File: config.mk
export PLATFORM = ihp-sg13g2
export DESIGN_NAME = param_counter
export DESIGN_NICKNAME = d
export VERILOG_FILES = /design/src/rtl/counter_pkg.sv /design/src/rtl/count_prescaler.sv /design/src/rtl/param_counter.sv
export SDC_FILE = /design/constraint.sdc
export NUM_CORES = 1
export LEC_CHECK = 0
export ABC_CLOCK_PERIOD_IN_PS = 1440
export BUFFER_PORTS_ARGS = -buffer_cell sg13g2_buf_2
export CAP_MARGIN = 20
export CORE_UTILIZATION = 45
export DETAILED_ROUTE_END_ITERATION = 10
export PLACE_DENSITY = 0.75
export SLEW_MARGIN = 15
export SYNTH_ARGS = -nofsm -noshare
export SYNTH_HDL_FRONTEND = slang
export SYNTH_SLANG_ARGS = --single-unit
File: constraint.sdc
create_clock -name clk -period 1.44 [get_ports clk]
set_clock_uncertainty 0.1 [all_clocks]
set_input_delay 0.216 -clock clk [delete_from_list [all_inputs] [get_ports clk]]
set_output_delay 0.216 -clock clk [all_outputs]
set_load 0.01 [all_outputs]
File: src/rtl/counter_pkg.sv
// Shared encodings for param_counter: count modes and ONESHOT FSM states.
package counter_pkg;

   // Mode bus encoding; 2'b11 is reserved and behaves as WRAP.
   typedef enum logic [1:0] {
      MODE_WRAP     = 2'b00,
      MODE_SATURATE = 2'b01,
      MODE_ONESHOT  = 2'b10,
      MODE_WRAP_ALT = 2'b11
   } mode_e;

   // ONESHOT run sequencing.
   typedef enum logic [1:0] {
      ST_IDLE = 2'b00,
      ST_RUN  = 2'b01,
      ST_DONE = 2'b10
   } state_e;

   // True when the raw mode bus selects a ONESHOT run.
   function automatic logic is_oneshot(input logic [1:0] m);
      return (m == MODE_ONESHOT);
   endfunction

endpackage

File: src/rtl/count_prescaler.sv
// Enable prescaler for param_counter: emits one tick per PRESCALE en-high
// cycles. Only instantiated when PARAM_COUNTER_PRESCALE_EN is defined.
module count_prescaler #(
   parameter int PRESCALE = 4
) (
   input  logic clk,
   input  logic reset,
   input  logic clr,
   input  logic en,
   output logic tick
);

   // PRESCALE=1 still needs a one-bit counter; it simply never leaves zero.
   localparam int            CW   = (PRESCALE > 1) ? $clog2(PRESCALE) : 1;
   localparam logic [CW-1:0] LAST = CW'(PRESCALE - 1);

   logic [CW-1:0] r_cnt;
   logic          w_last;

   assign w_last = (r_cnt == LAST);
   assign tick   = en && w_last;

   // Count en-high cycles, rolling over on the tick cycle.
   always_ff @(posedge clk) begin
      if (reset || clr) begin
         r_cnt <= '0;
      end else if (en) begin
         if (w_last) r_cnt <= '0;
         else        r_cnt <= r_cnt + CW'(1);
      end
   end

endmodule

File: src/rtl/param_counter.sv
// Parameterized up/down counter with WRAP, SATURATE and ONESHOT modes,
// parallel load and a registered terminal-count pulse.
// Optional feature macro: PARAM_COUNTER_PRESCALE_EN -- when defined, count
// steps are taken once per PRESCALE en-high cycles instead of on every en.
module param_counter
   import counter_pkg::*;
#(
   parameter int WIDTH    = 8,
   parameter int PRESCALE = 4
) (
   input  logic             clk,
   input  logic             reset,
   input  logic             en,
   input  logic             ld,
   input  logic [WIDTH-1:0] ld_value,
   input  logic             up,
   input  logic [WIDTH-1:0] limit,
   input  logic [1:0]       mode,
   input  logic             start,
   output logic [WIDTH-1:0] dout,
   output logic             tc,
   output logic             busy
);

   // Reject illegal configurations at elaboration.
   if (WIDTH < 2 || WIDTH > 32 || PRESCALE < 1 || PRESCALE > 256) begin : g_bad_param
      $error("param_counter: WIDTH must be 2..32 and PRESCALE 1..256");
   end

   logic [WIDTH-1:0] r_dout;
   logic             r_tc;
   state_e           r_state;

   logic             w_tick;
   logic             w_oneshot;
   logic             w_start_ok;
   logic [WIDTH-1:0] w_inc;
   logic [WIDTH-1:0] w_dec;
   logic             w_at_top;
   logic             w_at_zero;
   logic [WIDTH-1:0] w_step_val;
   logic             w_step_term;

`ifdef PARAM_COUNTER_PRESCALE_EN
   // ld and start restart the prescale window so the first step after them
   // is a full PRESCALE en-cycles away.
   count_prescaler #(
      .PRESCALE (PRESCALE)
   ) u_prescaler (
      .clk   (clk),
      .reset (reset),
      .clr   (ld | start),
      .en    (en),
      .tick  (w_tick)
   );
`else
   assign w_tick = en;
`endif

   assign w_oneshot  = is_oneshot(mode);
   assign w_start_ok = start && w_oneshot && (r_state != ST_RUN);
   assign w_inc      = r_dout + WIDTH'(1);
   assign w_dec      = r_dout - WIDTH'(1);
   assign w_at_top   = (r_dout >= limit);
   assign w_at_zero  = (r_dout == '0);

   // Next count value and terminal flag for a step in the current mode.
   // A held (already saturated) step is not terminal; a ONESHOT step that
   // starts at or beyond its bound is terminal so the run always ends.
   always_comb begin
      w_step_val  = r_dout;
      w_step_term = 1'b0;
      case (mode)
         MODE_SATURATE: begin
            if (up) begin
               if (w_at_top) begin
                  w_step_val = limit;
               end else begin
                  w_step_val  = w_inc;
                  w_step_term = (w_inc == limit);
               end
            end else if (!w_at_zero) begin
               w_step_val  = w_dec;
               w_step_term = (w_dec == '0);
            end
         end
         MODE_ONESHOT: begin
            if (up) begin
               if (w_at_top) begin
                  w_step_val  = limit;
                  w_step_term = 1'b1;
               end else begin
                  w_step_val  = w_inc;
                  w_step_term = (w_inc == limit);
               end
            end else begin
               if (w_at_zero) begin
                  w_step_term = 1'b1;
               end else begin
                  w_step_val  = w_dec;
                  w_step_term = (w_dec == '0);
               end
            end
         end
         default: begin
            // WRAP and the reserved encoding.
            if (up) begin
               if (w_at_top) begin
                  w_step_val  = '0;
                  w_step_term = 1'b1;
               end else begin
                  w_step_val = w_inc;
               end
            end else begin
               if (w_at_zero) begin
                  w_step_val  = limit;
                  w_step_term = 1'b1;
               end else begin
                  w_step_val = w_dec;
               end
            end
         end
      endcase
   end

   // Counter and ONESHOT FSM: reset > ld > start > step. tc is cleared every
   // cycle and only set by a terminal step, making it a one-cycle pulse.
   always_ff @(posedge clk) begin
      if (reset) begin
         r_dout  <= '0;
         r_tc    <= 1'b0;
         r_state <= ST_IDLE;
      end else begin
         r_tc <= 1'b0;
         if (ld) begin
            r_dout <= ld_value;
         end else if (w_start_ok) begin
            r_state <= ST_RUN;
            r_dout  <= up ? '0 : limit;
         end else if (w_tick) begin
            if (w_oneshot) begin
               if (r_state == ST_RUN) begin
                  r_dout <= w_step_val;
                  if (w_step_term) begin
                     r_state <= ST_DONE;
                     r_tc    <= 1'b1;
                  end
               end
            end else begin
               r_dout <= w_step_val;
               r_tc   <= w_step_term;
            end
         end
         // Leaving ONESHOT abandons any run regardless of other strobes.
         if (!w_oneshot) r_state <= ST_IDLE;
      end
   end

   assign dout = r_dout;
   assign tc   = r_tc;
   assign busy = (r_state == ST_RUN);

endmodule

File: ihp-sg13g2_excerpts/config.mk
# From ihp-sg13g2/config.mk (excerpt)
# A value set with ?= is a default, which the design's own settings replace.
export DONT_USE_CELLS += \
sg13g2_lgcp_1 \
sg13g2_sighold \
sg13g2_slgcp_1 \
sg13g2_dfrbp_2
export CORE_MARGIN ?= 17.5
export PLACE_DENSITY ?= 0.65
export MIN_ROUTING_LAYER    ?= Metal2
export MAX_ROUTING_LAYER    ?= Metal5
File: ihp-sg13g2_excerpts/tech.lef
# From ihp-sg13g2/lef/sg13g2_tech.lef (excerpt)
LAYER Metal2
  TYPE ROUTING ;
  DIRECTION VERTICAL ;
  PITCH 0.48 ;
  WIDTH 0.20 ;
END Metal2
LAYER Metal3
  TYPE ROUTING ;
  DIRECTION HORIZONTAL ;
  PITCH 0.42 ;
  WIDTH 0.20 ;
END Metal3
LAYER Metal4
  TYPE ROUTING ;
  DIRECTION VERTICAL ;
  PITCH 0.48 ;
  WIDTH 0.20 ;
END Metal4
LAYER Metal5
  TYPE ROUTING ;
  DIRECTION HORIZONTAL ;
  PITCH 0.42 ;
  WIDTH 0.20 ;
END Metal5
# From ihp-sg13g2/lef/sg13g2_stdcell.lef (excerpt)
SITE CoreSite
  CLASS CORE ;
  SIZE 0.48 BY 3.78 ;
END CoreSite
File: ihp-sg13g2_excerpts/setRC.tcl
# From ihp-sg13g2/setRC.tcl (excerpt)
# kohm/um and pF/um, for estimates until the routed wires are extracted.
set_layer_rc -layer Metal2 -resistance 2.53519E-03 -capacitance 1.69121E-04
set_layer_rc -layer Metal3 -resistance 1.54329E-03 -capacitance 1.82832E-04
set_layer_rc -layer Metal4 -resistance 6.31424E-04 -capacitance 1.66454E-04
set_layer_rc -layer Metal5 -resistance 6.84051E-04 -capacitance 8.57431E-05
set_wire_rc -signal -resistance 2.07259E-03 -capacitance 1.73072E-04
set_wire_rc -clock -resistance 2.48603E-03 -capacitance 1.44812E-04
File: ihp-sg13g2_excerpts/cells.lib
/* Excerpt of the cell library that the flow read, with its values unchanged. Cells: for some kinds
   of gate, the type with the most instances after synthesis (run 1). It also covers part of the
   worst setup path after synthesis (run 1). Some of that path's arcs have their delay table, in
   full. Other cells, attributes and tables are omitted. */
/* ihp-sg13g2/lib/sg13g2_stdcell_typ_1p20V_25C.lib */
library (sg13g2_stdcell_typ_1p20V_25C) {
  delay_model : table_lookup;
  capacitive_load_unit (1,pf);
  leakage_power_unit : "1pW";
  time_unit : "1ns";
  voltage_unit : "1V";
  nom_temperature : 25;
  nom_voltage : 1.2;
  operating_conditions (sg13g2_stdcell_typ_1p20V_25C) {
    process : 1;
    temperature : 25;
    voltage : 1.2;
  }
  lu_table_template (TIMING_DELAY_7x7ds1) {
    variable_1 : input_net_transition;
    variable_2 : total_output_net_capacitance;
  }
  cell (sg13g2_a21oi_1) {
    area : 9.072;
    cell_leakage_power : 114.477;
    pin (Y) {
      direction : "output";
      function : "!((A1*A2)+B1)";
    }
    pin (A1) {
      direction : "input";
      capacitance : 0.00301392;
    }
    pin (A2) {
      direction : "input";
      capacitance : 0.00304949;
    }
    pin (B1) {
      direction : "input";
      capacitance : 0.00287829;
    }
  }
  cell (sg13g2_and4_2) {
    area : 16.3296;
    pin (X) {
      direction : "output";
      function : "(A*B*C*D)";
      timing () {
        related_pin : "C";
        timing_sense : positive_unate;
        timing_type : combinational;
        cell_rise (TIMING_DELAY_7x7ds1) {
          index_1 ("0.0186, 0.0966, 0.174, 0.3294, 0.6408, 1.263, 2.5074");
          index_2 ("0.001, 0.0468, 0.078, 0.1296, 0.216, 0.36, 0.6");
          values ( \
            "0.164102, 0.26281, 0.310518, 0.384186, 0.50492, 0.704782, 1.03735", \
            "0.193103, 0.292539, 0.340481, 0.414482, 0.535171, 0.735165, 1.06751", \
            "0.216531, 0.317117, 0.364783, 0.438867, 0.559717, 0.759816, 1.09211", \
            "0.254728, 0.358528, 0.406767, 0.480894, 0.602009, 0.801888, 1.13449", \
            "0.314731, 0.423901, 0.473836, 0.548206, 0.669364, 0.869569, 1.20195", \
            "0.400302, 0.522698, 0.574139, 0.648452, 0.769316, 0.97, 1.30226", \
            "0.518775, 0.662981, 0.719697, 0.79917, 0.922077, 1.12172, 1.45368" \
          );
        }
      }
    }
    pin (A) {
      direction : "input";
      capacitance : 0.00237367;
    }
    pin (B) {
      direction : "input";
      capacitance : 0.00249258;
    }
    pin (C) {
      direction : "input";
      capacitance : 0.00249039;
    }
    pin (D) {
      direction : "input";
      capacitance : 0.0024971;
    }
  }
  cell (sg13g2_dfrbpq_1) {
    area : 48.9888;
    pin (Q) {
      direction : "output";
      function : "IQ";
      timing () {
        related_pin : "CLK";
        timing_sense : non_unate;
        timing_type : rising_edge;
        cell_rise (TIMING_DELAY_7x7ds1) {
          index_1 ("0.0186, 0.0966, 0.174, 0.3294, 0.6408, 1.263, 2.5074");
          index_2 ("0.001, 0.0234, 0.039, 0.0648, 0.108, 0.18, 0.3");
          values ( \
            "0.156312, 0.221556, 0.264872, 0.336742, 0.456284, 0.655461, 0.98727", \
            "0.193883, 0.259702, 0.303134, 0.374646, 0.494267, 0.693571, 1.02603", \
            "0.219552, 0.28525, 0.328671, 0.400172, 0.519756, 0.718981, 1.05283", \
            "0.258003, 0.323679, 0.367198, 0.438686, 0.558207, 0.75734, 1.0894", \
            "0.313349, 0.378983, 0.422406, 0.494019, 0.613563, 0.812697, 1.14462", \
            "0.389671, 0.455303, 0.498808, 0.570266, 0.689911, 0.889149, 1.22102", \
            "0.492522, 0.55849, 0.601935, 0.673454, 0.793027, 0.992345, 1.32417" \
          );
        }
      }
    }
    pin (CLK) {
      direction : "input";
      capacitance : 0.00276968;
    }
    pin (D) {
      direction : "input";
      capacitance : 0.00141962;
    }
    pin (RESET_B) {
      direction : "input";
      capacitance : 0.00508666;
    }
    ff (IQ,IQN) {
      clear : "RESET_B'";
      clocked_on : "CLK";
      next_state : "D";
    }
  }
  cell (sg13g2_nand2_1) {
    area : 7.2576;
    cell_leakage_power : 81.2456;
    pin (Y) {
      direction : "output";
      function : "!(A*B)";
    }
    pin (A) {
      direction : "input";
      capacitance : 0.00288593;
    }
    pin (B) {
      direction : "input";
      capacitance : 0.00297812;
    }
  }
  cell (sg13g2_o21ai_1) {
    area : 9.072;
    cell_leakage_power : 126.64;
    pin (Y) {
      direction : "output";
      function : "!((A1+A2)*B1)";
    }
    pin (A1) {
      direction : "input";
      capacitance : 0.00337155;
    }
    pin (A2) {
      direction : "input";
      capacitance : 0.0033406;
    }
    pin (B1) {
      direction : "input";
      capacitance : 0.00320963;
    }
  }
}
* Cells and area after synthesis (run 1), for the excerpt's cell types
** Cells by type
- o21ai_1 :: count 29, area of all instances 263.1 sq um
- nand2_1 :: count 25, area of all instances 181.4 sq um
- a21oi_1 :: count 18, area of all instances 163.3 sq um
- dfrbpq_1 :: count 11, area of all instances 538.9 sq um
- and4_2 :: count 1, area of all instances 16.3 sq um
- types not in the excerpt (29) :: count 176, area of all instances 1819.6 sq um
- total :: count 260, area of all instances 2982.6 sq um

* Worst setup path after synthesis (run 1), arc by arc
No wires, ideal clock.
** Start of the path
- Path kind :: register to register
- Launch clock arrival :: 0.0000 ns
** Arc by arc
- dfrbpq_1 :: arc CLK->Q, transitions rise->rise, slew at the input 0.0000 ns, fanout 3, load 0.0303 pF, cell delay 0.2315 ns, output arrival 0.2315 ns
- buf_16 :: arc A->X, transitions rise->rise, slew at the input 0.1306 ns, fanout 10, load 0.0357 pF, cell delay 0.1114 ns, output arrival 0.3429 ns
- and4_2 :: arc C->X, transitions rise->rise, slew at the input 0.0281 ns, fanout 5, load 0.0173 pF, cell delay 0.2027 ns, output arrival 0.5456 ns
- nand4_1 :: arc D->Y, transitions rise->fall, slew at the input 0.0705 ns, fanout 3, load 0.0084 pF, cell delay 0.1594 ns, output arrival 0.7050 ns
- a21o_1 :: arc B1->X, transitions fall->fall, slew at the input 0.1389 ns, fanout 1, load 0.0030 pF, cell delay 0.1412 ns, output arrival 0.8462 ns
- a221oi_1 :: arc A2->Y, transitions fall->rise, slew at the input 0.0298 ns, fanout 1, load 0.0031 pF, cell delay 0.1419 ns, output arrival 0.9880 ns
- nand4_1 :: arc D->Y, transitions rise->fall, slew at the input 0.1106 ns, fanout 1, load 0.0029 pF, cell delay 0.1271 ns, output arrival 1.1152 ns
- nand3_1 :: arc C->Y, transitions fall->rise, slew at the input 0.0779 ns, fanout 3, load 0.0084 pF, cell delay 0.0790 ns, output arrival 1.1942 ns
- and3_1 :: arc B->X, transitions rise->rise, slew at the input 0.0636 ns, fanout 1, load 0.0014 pF, cell delay 0.1182 ns, output arrival 1.3124 ns
** End of the path
- Arrival :: 1.3124 ns
- Required time :: 1.2222 ns
- Slack :: -0.0902 ns

==> results.py, run 1 <==
metrics = {
    "power": {
        "power_density_nw_per_um2": 278,
        "internal_power_uw": 746,
        "irDropWorstVdd_mv": 1.79,
        "pwr-share-seq": 0.398,
        "combPwrFrac": 0.454,
        "netSwitchingFraction": 0.343,
        "p_switching_uw": 389,
        "clkPwrFrac": 0.148,
        "leakage_nw": 167,
    },
    "sta": {
        "drv_fanout": 0,
        "slew_headroom": 0.894,
        "setup-violations-final": 11,
        "worst_slack_ns": -0.166,
        "rsz0062_at_grt": "true",
        "finalMaxSlewViolations": 0,
        "tightest_slew_ns": 0.267,
        "fmax_ghz": 0.623,
        "finalHoldViolCount": 0,
        "fin_crit_sh": 1.12,
        "min_period_ns": 1.61,
    },
    "layout": {
        "final_nets": 420,
        "syn2layout_area_growth_pct": 37.0,
        "ff_latch_area_um2": 544,
        "fin_cells": 395,
        "fin_area_um2": 4090,
        "fill_cells": 372,
        "drive_above_1_share": 0.175,
        "num_antenna_cells": 0,
        "multi_input_area_um2": 2200,
    },
    "worst_setup_path": {
        "reg2reg_to": "dout[2]$_SDFFE_PP0P_",
        "reg2regPathDepth": 11,
        "path_class": "reg2reg",
        "cp-start-kind": "flip-flop",
        "startpoint": "dout[2]$_SDFFE_PP0P_",
        "r2r_start": "dout[2]$_SDFFE_PP0P_",
        "crit_path_end_kind": "flip-flop",
        "arrival_ns": 1.56,
        "path_cells": "buf_4, inv_2, a221oi_1, a221oi_1, buf_1, buf_1, o21ai_1, buf_2, nand3_1, nor2b_1, a21oi_1",
        "path_max_fanout": 7,
        "slowest_stage": "dfrbpq_2",
        "cp.required_ns": 1.40,
        "cpPeakStageDelay_ns": 0.20,
        "rrSetupSlack_ns": -0.17,
    },
    "die": {
        "ios": 34,
        "die-area_um2": 13600,
        "die_w_um": 116,
        "num_rows": 21,
        "start_util": 0.463,
        "taps": 0,
        "die_h_um": 116,
        "core_area_um2": 6440,
    },
    "synthesis": {
        "synth_compound_area_frac": 0.263,
        "synthesis.area_um2": 2980,
        "avgSynthCellArea_um2": 11.5,
        "ys_types": 34,
        "syn_inst": 260,
        "yosys-top-cells-area": "dfrbpq_1 (18%), o21ai_1 (8.8%), a221oi_1 (7.3%)",
        "ys_warn_count": 1,
        "synth_mux_area_frac": 0.00608,
        "ys_ff_latch": 11,
        "synth-seq-area-share": 0.181,
        "synth_comb_area_leader": "simple AND/OR/NAND/NOR gates",
        "synth_area_leader_cell": "dfrbpq_1",
        "netlist.area_leader.share": 0.181,
        "synth_xor_area_frac": 0.0487,
        "yosys.area_share.simple": 0.402,
    },
    "global_routing": {
        "grt_max_degree": 9,
        "busiest_layer": "Metal2",
        "antenna_found_initial": 0,
        "grtUsageTotal": 0.0875,
        "grt_pass1_wl_um": 13700,
        "gr-total-overflow": 0,
        "gr-usage-metal2": 0.226,
        "gr-usage-metal3": 0.135,
        "grt_pass1_vias": 2335,
        "metal4_usage": 0.00140,
    },
    "placement": {
        "preCtsSetupSlack_ns": -0.229,
        "io_buffers": 33,
        "hpwl_um": 7090,
        "dpl_cell_area_um2": 3910,
        "dpl.cell_count": 384,
        "gp_congestion": 0.512,
    },
    "hold_path": {
        "hold_class": "in2reg",
        "hold_depth": 2,
        "holdPathEnd": "dout[5]$_SDFFE_PP0P_",
        "min-delay-start": "reset",
    },
    "clock_network": {
        "cts_tree": "done",
        "clock-sinks": 11,
        "numCtsBuffers": 3,
        "cts_root_buf": "buf_4",
        "postCtsHoldBufs": 0,
        "htreeDepth": 1,
        "clock_latency_ns": 0.18,
        "clock_tree.buffer_depth": 2,
        "clkTransAtPathRegs_ns": 0.05,
    },
    "route": {
        "dr.pass1.iters": 4,
        "dr_wl_metal3_um": 3810,
        "wl_metal2_um": 4090,
        "post_drt_wl_per_cell_um": 21.7,
        "via_count": 2405,
        "drtIter0Drc": 286,
        "vias_per_cell": 6.09,
        "detail-route-antenna-nets": 0,
        "dr_wl_metal4_um": 667,
        "wirelength_um": 8580,
        "drc_errors": 0,
    },
    "flow_run": {
        "drv_cap": 0,
    },
    "run_status": {
        "status": "finished, violations left",
        "violations": "negative setup slack",
    },
}
==> sequential cells by signal, indices dropped and copies added, names as in the netlist <==
name     count
tc           1
r_state      2
dout         8
==> cell usage in the layout, fill, tap and decap left out, drive strengths merged <==
cell / count
nand3: 15
buf: 138
or2: 2
a21oi: 18
and4: 2
inv: 19
or3: 2
a221oi: 15
nand2b: 14
mux2: 1
nor2b: 14
xnor2: 6
xor2: 4
nand2: 25
tiehi: 11
dfrbpq: 11
nor3: 13
nand3b: 3
nor2: 18
o21ai: 29
nand4: 12
nor4: 4
and3: 5
a22oi: 6
and2: 2
a21o: 6
==> cell type report <==
class	instances	area share
multi-input combinational	216	0.537
timing repair buffer	135	0.273
sequential	11	0.133
inverter	18	0.0249
tie	11	0.0195
clock buffer	3	0.0107
clock inverter	1	0.00133
==> worst max-delay path: cells and delay by family, from the launching register on <==
family,cells,cell delay [ns]
buffers and inverters,5,0.47
and+or+nand+nor,2,0.16
AOI/OAI and AO/OA,4,0.55
DFF,1,0.20
==> power by group through the flow <==
stage,Combinational (mW),Sequential [mW],Clock [mW]
2_1_floorplan,0.274,0.469,0
3_3_place_gp,0.465,0.458,0
3_5_place_dp,0.473,0.457,0
4_1_cts,0.497,0.452,0.170
5_1_grt,0.563,0.453,0.185
6_report,0.516,0.452,0.168
==> worst max path at each step <==
stage                              end  cells past startpoint
2_1_floorplan     dout[5]$_SDFFE_PP0P_                      8
3_3_place_gp      dout[3]$_SDFFE_PP0P_                      9
3_5_place_dp      dout[0]$_SDFFE_PP0P_                      9
4_1_cts        r_state[1]$_SDFFE_PP0P_                      8
5_1_grt           dout[2]$_SDFFE_PP0P_                     11
6_report          dout[2]$_SDFFE_PP0P_                     11
==> Yosys cell counts (all sizes together) <==
cell type / instances
a21o: 6
or3: 2
and3: 5
nand2: 25
o21ai: 29
tiehi: 1
nand2b: 14
a221oi: 15
nand4: 12
nand3: 15
mux2: 1
nor2: 18
xnor2: 6
nand3b: 3
xor2: 4
a21oi: 18
dfrbpq: 11
a22oi: 6
buf: 14
and4: 2
or2: 2
inv: 18
nor3: 13
nor2b: 14
and2: 2
nor4: 4
==> routing by layer <==
metal | part of all wire | vias to the layer above
Metal1 | - | 1210
Metal4 | 0.078 | 2
Metal5 | 0.0012 | -
Metal2 | 0.48 | 1069
Metal3 | 0.44 | 124
==> timing repair <==
| action | 4_1_cts | 5_1_grt |
|---|---|---|
| endpoints found under the setup margin | 11 | 11 |
| resized for setup | 14 | 2 |
| pin swaps | 15 | 9 |
| setup buffers | 2 | 5 |
| cloned | 0 | 0 |
==> logic make-up after synthesis <==
logic type	count (synthesis)
buffers and inverters	32
multiplexers	1
AO/OA/AOI/OAI	74
XOR/XNOR	10
flip-flops	11
AND/OR/NAND/NOR	131
other	1
==> stage by stage <==
step / total power [mW] / hold WS (ns) / setup TNS [ns] / utilization
5_1_grt: 1.20 / 0.126 / -2.38 / 0.635
3_3_place_gp: 0.923 / 0.237 / -1.06 / 0.607
6_report: 1.14 / 0.121 / -1.11 / 0.635
3_5_place_dp: 0.931 / 0.236 / -2.07 / 0.607
4_1_cts: 1.12 / 0.115 / -0.739 / 0.628
2_1_floorplan: 0.743 / 0.218 / 0 / -
No activity file was read; power rests on OpenSTA's default activity.
==> run 2, diff against run 1 <==
--- a/config.mk
+++ b/config.mk
@@ -8,9 +8,11 @@
 export ABC_CLOCK_PERIOD_IN_PS = 1440
 export BUFFER_PORTS_ARGS = -buffer_cell sg13g2_buf_2
 export CAP_MARGIN = 20
-export CORE_UTILIZATION = 45
+export CELL_PAD_IN_SITES_DETAIL_PLACEMENT = 1
+export CELL_PAD_IN_SITES_GLOBAL_PLACEMENT = 2
+export CORE_UTILIZATION = 31
 export DETAILED_ROUTE_END_ITERATION = 10
-export PLACE_DENSITY = 0.75
+export PLACE_DENSITY = 0.85
 export SLEW_MARGIN = 15
 export SYNTH_ARGS = -nofsm -noshare
 export SYNTH_HDL_FRONTEND = slang
==> run 2 against run 1 <==
Effect of this change: the flow still finishes with violations (negative setup slack); power rose by 9.0%; global-route usage decreased by 0.40 points; clock power hardly changed; worst hold slack better by 0.065 ns; first-iteration DRC count fell by 37%; sequential share of layout area shrank 0.76 points; core utilization shrank 16 points; clock-buffer cell count stayed put; wire length rose by 29%; critical path depth unchanged; critical path type unchanged; critical endpoint is now dout[1]$_SDFFE_PP0P_; largest cell class unchanged; highest routed layer is now Metal4.
==> results.py, run 2 (synthesized netlist as in run 1, its figures left out) <==
metrics = {
    "sta": {
        "min_period_ns": 1.64,
        "tightest_slew_ns": 0.217,
        "drv_fanout": 0,
        "worst_slack_ns": -0.202,
        "slew_headroom": 0.913,
        "fin_crit_sh": 1.14,
        "setup-violations-final": 11,
        "finalHoldViolCount": 0,
        "finalMaxSlewViolations": 0,
        "fmax_ghz": 0.609,
        "rsz0062_at_grt": "true",
    },
    "route": {
        "wirelength_um": 11000,
        "dr_wl_metal3_um": 4650,
        "via_count": 2499,
        "dr_wl_metal4_um": 641,
        "drc_errors": 0,
        "post_drt_wl_per_cell_um": 26.6,
        "vias_per_cell": 6.02,
        "dr.pass1.iters": 4,
        "drtIter0Drc": 179,
        "detail-route-antenna-nets": 0,
        "wl_metal2_um": 5750,
    },
    "layout": {
        "fin_cells": 415,
        "syn2layout_area_growth_pct": 47.3,
        "ff_latch_area_um2": 552,
        "multi_input_area_um2": 2230,
        "num_antenna_cells": 0,
        "final_core_util": 0.477,
        "fill_cells": 755,
        "final_cell_mix": "buf_1 (95), buf_2 (50), o21ai_1 (29)",
        "final_nets": 440,
        "layout.cells.most_common": "buf_1",
        "drive_above_1_share": 0.222,
        "largest_register_ff_count": 8,
    },
    "global_routing": {
        "grtUsageTotal": 0.0835,
        "grt_max_degree": 9,
        "grt_pass1_wl_um": 16700,
        "grt_pass1_vias": 2547,
        "antenna_found_initial": 0,
        "gr-total-overflow": 0,
    },
    "clock_network": {
        "cts_root_buf": "buf_4",
        "clock_tree.buffer_depth": 2,
        "postCtsHoldBufs": 0,
        "clock_latency_ns": 0.18,
        "numCtsBuffers": 3,
        "cts_tree": "done",
        "clock-sinks": 11,
        "clkTransAtPathRegs_ns": 0.06,
        "htreeDepth": 1,
    },
    "die": {
        "taps": 0,
        "num_rows": 25,
        "die_w_um": 133,
        "core_area_um2": 9210,
        "die_h_um": 133,
        "start_util": 0.324,
        "ios": 34,
        "die-area_um2": 17700,
    },
    "run_status": {
        "violations": "negative setup slack",
        "status": "finished, violations left",
    },
    "hold_path": {
        "hold_class": "in2reg",
        "min-delay-start": "ld_value[7]",
        "hold_depth": 5,
    },
    "worst_setup_path": {
        "path_class": "reg2reg",
        "startpoint": "dout[2]$_SDFFE_PP0P_",
        "reg2regPathDepth": 11,
        "arrival_ns": 1.60,
        "path_max_fanout": 5,
        "cp.required_ns": 1.40,
        "crit_path_end_kind": "flip-flop",
        "r2r_start": "dout[2]$_SDFFE_PP0P_",
        "cp-start-kind": "flip-flop",
    },
    "power": {
        "clkPwrFrac": 0.136,
        "netSwitchingFraction": 0.353,
        "power_density_nw_per_um2": 282,
        "pwr-share-seq": 0.373,
        "combPwrFrac": 0.491,
        "leakage_nw": 273,
        "internal_power_uw": 801,
        "p_switching_uw": 436,
        "irDropWorstVdd_mv": 3.87,
    },
    "flow_run": {
        "drv_cap": 0,
    },
    "placement": {
        "dpl.cell_count": 390,
        "io_buffers": 33,
        "gp_congestion": 0.501,
        "hpwl_um": 8630,
    },
}
## run 2: cell types whose count changed in the layout (fill, tap and decap cells not counted), moves of 2 or more
cell and delta:
a21oi_1 -4, a21oi_2 +4, buf_1 +9, buf_2 +5, buf_8 +5, dfrbpq_1 -4, dfrbpq_2 +4, nor3_1 -2
nor3_2 +2
## run 2: final timing paths
check	end	slack, ns
min	dout[7]$_SDFFE_PP0P_	0.19
max reg2reg	dout[1]$_SDFFE_PP0P_	-0.20
max	dout[1]$_SDFFE_PP0P_	-0.20
min reg2reg	r_state[0]$_SDFFE_PP0P_	0.26
## run 2: stage by stage
stage / power (mW) / setup TNS [ns] / hold slack, ns / worst slack [ns] / instance area (um2)
5_1_grt: 1.32 / -2.52 / 0.197 / -0.266 / 4390
6_report: 1.24 / -1.62 / 0.186 / -0.202 / 4390
3_5_place_dp: 0.968 / -1.80 / 0.250 / -0.190 / 3970
2_1_floorplan: 0.743 / 0 / 0.218 / 0.00790 / 3060
3_3_place_gp: 0.955 / -1.40 / 0.239 / -0.182 / 3970
4_1_cts: 1.18 / -0.454 / 0.182 / -0.0779 / 4230
## run 2: layout make-up
cell class	count	area share
Clock buffer	3	0.00991
Clock inverter	1	0.00124
Inverter	18	0.0268
Multi-Input combinational cell	216	0.508
Sequential cell	11	0.126
Tie cell	11	0.0182
Timing Repair Buffer	155	0.310
## run 2: worst max-delay path, stage by stage, from the launching register on
cell	delay, ns
dfrbpq_2	0.21
buf_8	0.09
inv_8	0.02
a221oi_1	0.15
a221oi_1	0.10
buf_2	0.12
o21ai_1	0.15
buf_2	0.16
nor2_2	0.07
buf_2	0.11
a221oi_1	0.18
o21ai_1	0.08
## run 2: layer usage
| metal | global-route usage | part of all wire | vias to the layer above |
|---|---|---|---|
| Metal3 | 0.128 | 0.42 | 81 |
| Metal4 | 0.00452 | 0.058 | 0 |
| Metal2 | 0.212 | 0.52 | 1169 |
| Metal5 | 0 | 0 | - |
| Metal1 | - | - | 1249 |
## run 2: power by group through the flow
stage          clock network [mW]  logic, mW  registers [mW]
2_1_floorplan                   0      0.274           0.469
3_3_place_gp                    0      0.494           0.462
3_5_place_dp                    0      0.505           0.463
4_1_cts                     0.171      0.552           0.459
5_1_grt                     0.191      0.661           0.464
6_report                    0.168      0.608           0.462
## run 2: repair_timing
| action | 4_1_cts | 5_1_grt |
|---|---|---|
| resized for setup | 26 | 17 |
| setup buffers | 11 | 11 |
| hold endpoints to repair | 0 | 0 |
| pin swaps | 27 | 22 |
| setup endpoints to repair | 11 | 11 |
==> run 3, diff against run 2 <==
--- a/config.mk
+++ b/config.mk
@@ -7,12 +7,13 @@
 export LEC_CHECK = 0
 export ABC_CLOCK_PERIOD_IN_PS = 1440
 export BUFFER_PORTS_ARGS = -buffer_cell sg13g2_buf_2
-export CAP_MARGIN = 20
 export CELL_PAD_IN_SITES_DETAIL_PLACEMENT = 1
 export CELL_PAD_IN_SITES_GLOBAL_PLACEMENT = 2
+export CORE_MARGIN = 20
 export CORE_UTILIZATION = 31
 export DETAILED_ROUTE_END_ITERATION = 10
 export PLACE_DENSITY = 0.85
+export REMOVE_ABC_BUFFERS = 1
 export SLEW_MARGIN = 15
 export SYNTH_ARGS = -nofsm -noshare
 export SYNTH_HDL_FRONTEND = slang
==> run 3 against run 2 <==
Effect of this change: the run still ends with negative setup slack unresolved; wire length hardly changed; clock power is 3% lower; sequential power is 0.9% higher; via count is 0.36% lower; core utilization is 1.5 points lower; setup slack worse by 0.030 ns; first-iteration DRC count is 0.56% higher; maximum frequency is 1.8% lower; die area is 7.7% higher; final cell count is 0.24% higher; largest power group unchanged; highest routed layer unchanged.
==> results.py, run 3 (synthesized netlist as in run 1, its figures left out) <==
metrics = {
    "layout": {
        "final_nets": 441,
        "final_core_util": 0.462,
        "largest_register_ff_count": 8,
        "syn2layout_area_growth_pct": 43.2,
        "layout.cells.most_common": "buf_1",
        "fill_cells": 780,
        "final_cell_mix": "buf_1 (98), buf_2 (55), o21ai_1 (29)",
        "drive_above_1_share": 0.202,
        "num_antenna_cells": 0,
        "fin_area_um2": 4270,
        "multi_input_area_um2": 2210,
        "ff_latch_area_um2": 550,
    },
    "clock_network": {
        "clkTransAtPathRegs_ns": 0.05,
        "clock_latency_ns": 0.18,
        "numCtsBuffers": 3,
        "cts_root_buf": "buf_4",
        "clock_tree.buffer_depth": 2,
        "cts_tree": "done",
        "htreeDepth": 1,
        "postCtsHoldBufs": 0,
        "clock-sinks": 11,
    },
    "die": {
        "num_rows": 25,
        "die_h_um": 138,
        "taps": 0,
        "ios": 34,
        "core_area_um2": 9250,
        "die-area_um2": 19100,
        "start_util": 0.322,
        "die_w_um": 138,
    },
    "sta": {
        "rsz0062_at_grt": "true",
        "finalMaxSlewViolations": 0,
        "fin_crit_sh": 1.16,
        "finalHoldViolCount": 0,
        "whs_ns": 0.187,
        "setup-violations-final": 11,
        "drv_fanout": 0,
        "tightest_slew_ns": 0.216,
        "slew_headroom": 0.914,
        "fmax_ghz": 0.598,
        "worst_slack_ns": -0.232,
        "min_period_ns": 1.67,
        "final.setup.tns_ns": -2.17,
    },
    "route": {
        "post_drt_wl_per_cell_um": 26.6,
        "via_count": 2490,
        "wl_metal2_um": 6050,
        "dr.pass1.iters": 4,
        "vias_per_cell": 5.99,
        "drc_errors": 0,
        "dr_wl_metal3_um": 4690,
        "detail-route-antenna-nets": 0,
        "wirelength_um": 11100,
        "dr_wl_metal4_um": 308,
        "drtIter0Drc": 180,
    },
    "power": {
        "leakage_nw": 278,
        "power_density_nw_per_um2": 279,
        "irDropWorstVdd_mv": 4.27,
    },
    "hold_path": {
        "min-delay-start": "ld_value[7]",
        "hold_class": "in2reg",
    },
    "placement": {
        "io_buffers": 33,
        "preCtsSetupSlack_ns": -0.318,
        "gp_congestion": 0.526,
        "hpwl_um": 9040,
        "dpl_cell_area_um2": 4000,
    },
    "worst_setup_path": {
        "crit_path_end_kind": "flip-flop",
        "cp.required_ns": 1.38,
        "arrival_ns": 1.61,
        "rrSetupSlack_ns": -0.23,
        "startpoint": "dout[1]$_SDFFE_PP0P_",
        "path_max_fanout": 5,
        "path_class": "reg2reg",
        "r2r_start": "dout[1]$_SDFFE_PP0P_",
        "cp-start-kind": "flip-flop",
    },
    "global_routing": {
        "antenna_found_initial": 0,
        "grtUsageTotal": 0.0777,
        "gr-total-overflow": 0,
        "grt_pass1_vias": 2536,
        "grt_max_degree": 9,
        "grt_pass1_wl_um": 17100,
    },
    "run_status": {
        "violations": "negative setup slack",
        "status": "finished, violations left",
    },
    "flow_run": {
        "drv_cap": 0,
    },
}
[run 3: changes by cell type in the layout (fill, tap and decap cells not counted), sizes merged]
cell / change
buf: +1
[run 3: area by class of cell]
cell class / count / share of cell area
inverters: 18 / 0.0242
multi-input cells: 216 / 0.517
tie cells: 11 / 0.0187
flip-flops and latches: 11 / 0.129
clock inverters: 1 / 0.00127
repair buffers: 156 / 0.300
clock buffers: 3 / 0.0102
[run 3: power by group]
part / internal, mW / switching, mW
logic: 0.249 / 0.315
clock network: 0.0791 / 0.0834
registers: 0.443 / 0.0222
[run 3: routing by layer]
| metal | track usage | vias up | share of wire |
|---|---|---|---|
| Metal5 | 0 | - | 0 |
| Metal3 | 0.118 | 68 | 0.42 |
| Metal2 | 0.204 | 1166 | 0.55 |
| Metal1 | - | 1256 | - |
| Metal4 | 0 | 0 | 0.028 |
[run 3: final timing paths]
kind / to / cells after the start
max: dout[5]$_SDFFE_PP0P_ / 11
min: dout[7]$_SDFFE_PP0P_ / 5
max reg2reg: dout[5]$_SDFFE_PP0P_ / 11
min reg2reg: dout[6]$_SDFFE_PP0P_ / 2
[run 3: worst max-delay path, cell delays in order (launching register included)]
cell	delay, ns
dfrbpq_2	0.22
buf_8	0.09
nor2b_2	0.06
o21ai_1	0.09
a221oi_1	0.21
buf_2	0.14
o21ai_1	0.07
buf_2	0.11
nor2_2	0.11
buf_2	0.12
a221oi_1	0.07
a221oi_1	0.13
[run 3: metrics by stage]
stage               power, mW  cells
floorplan               0.703    256
global placement        0.953    400
detailed placement      0.969    400
CTS                      1.17    413
global route             1.26    416
finish                   1.19    416
[run 3: repair_timing]
action	CTS	global route
resized for setup	20	7
setup buffers	9	4
pin swaps	17	18
setup endpoints to repair	11	11
gates cloned	0	0
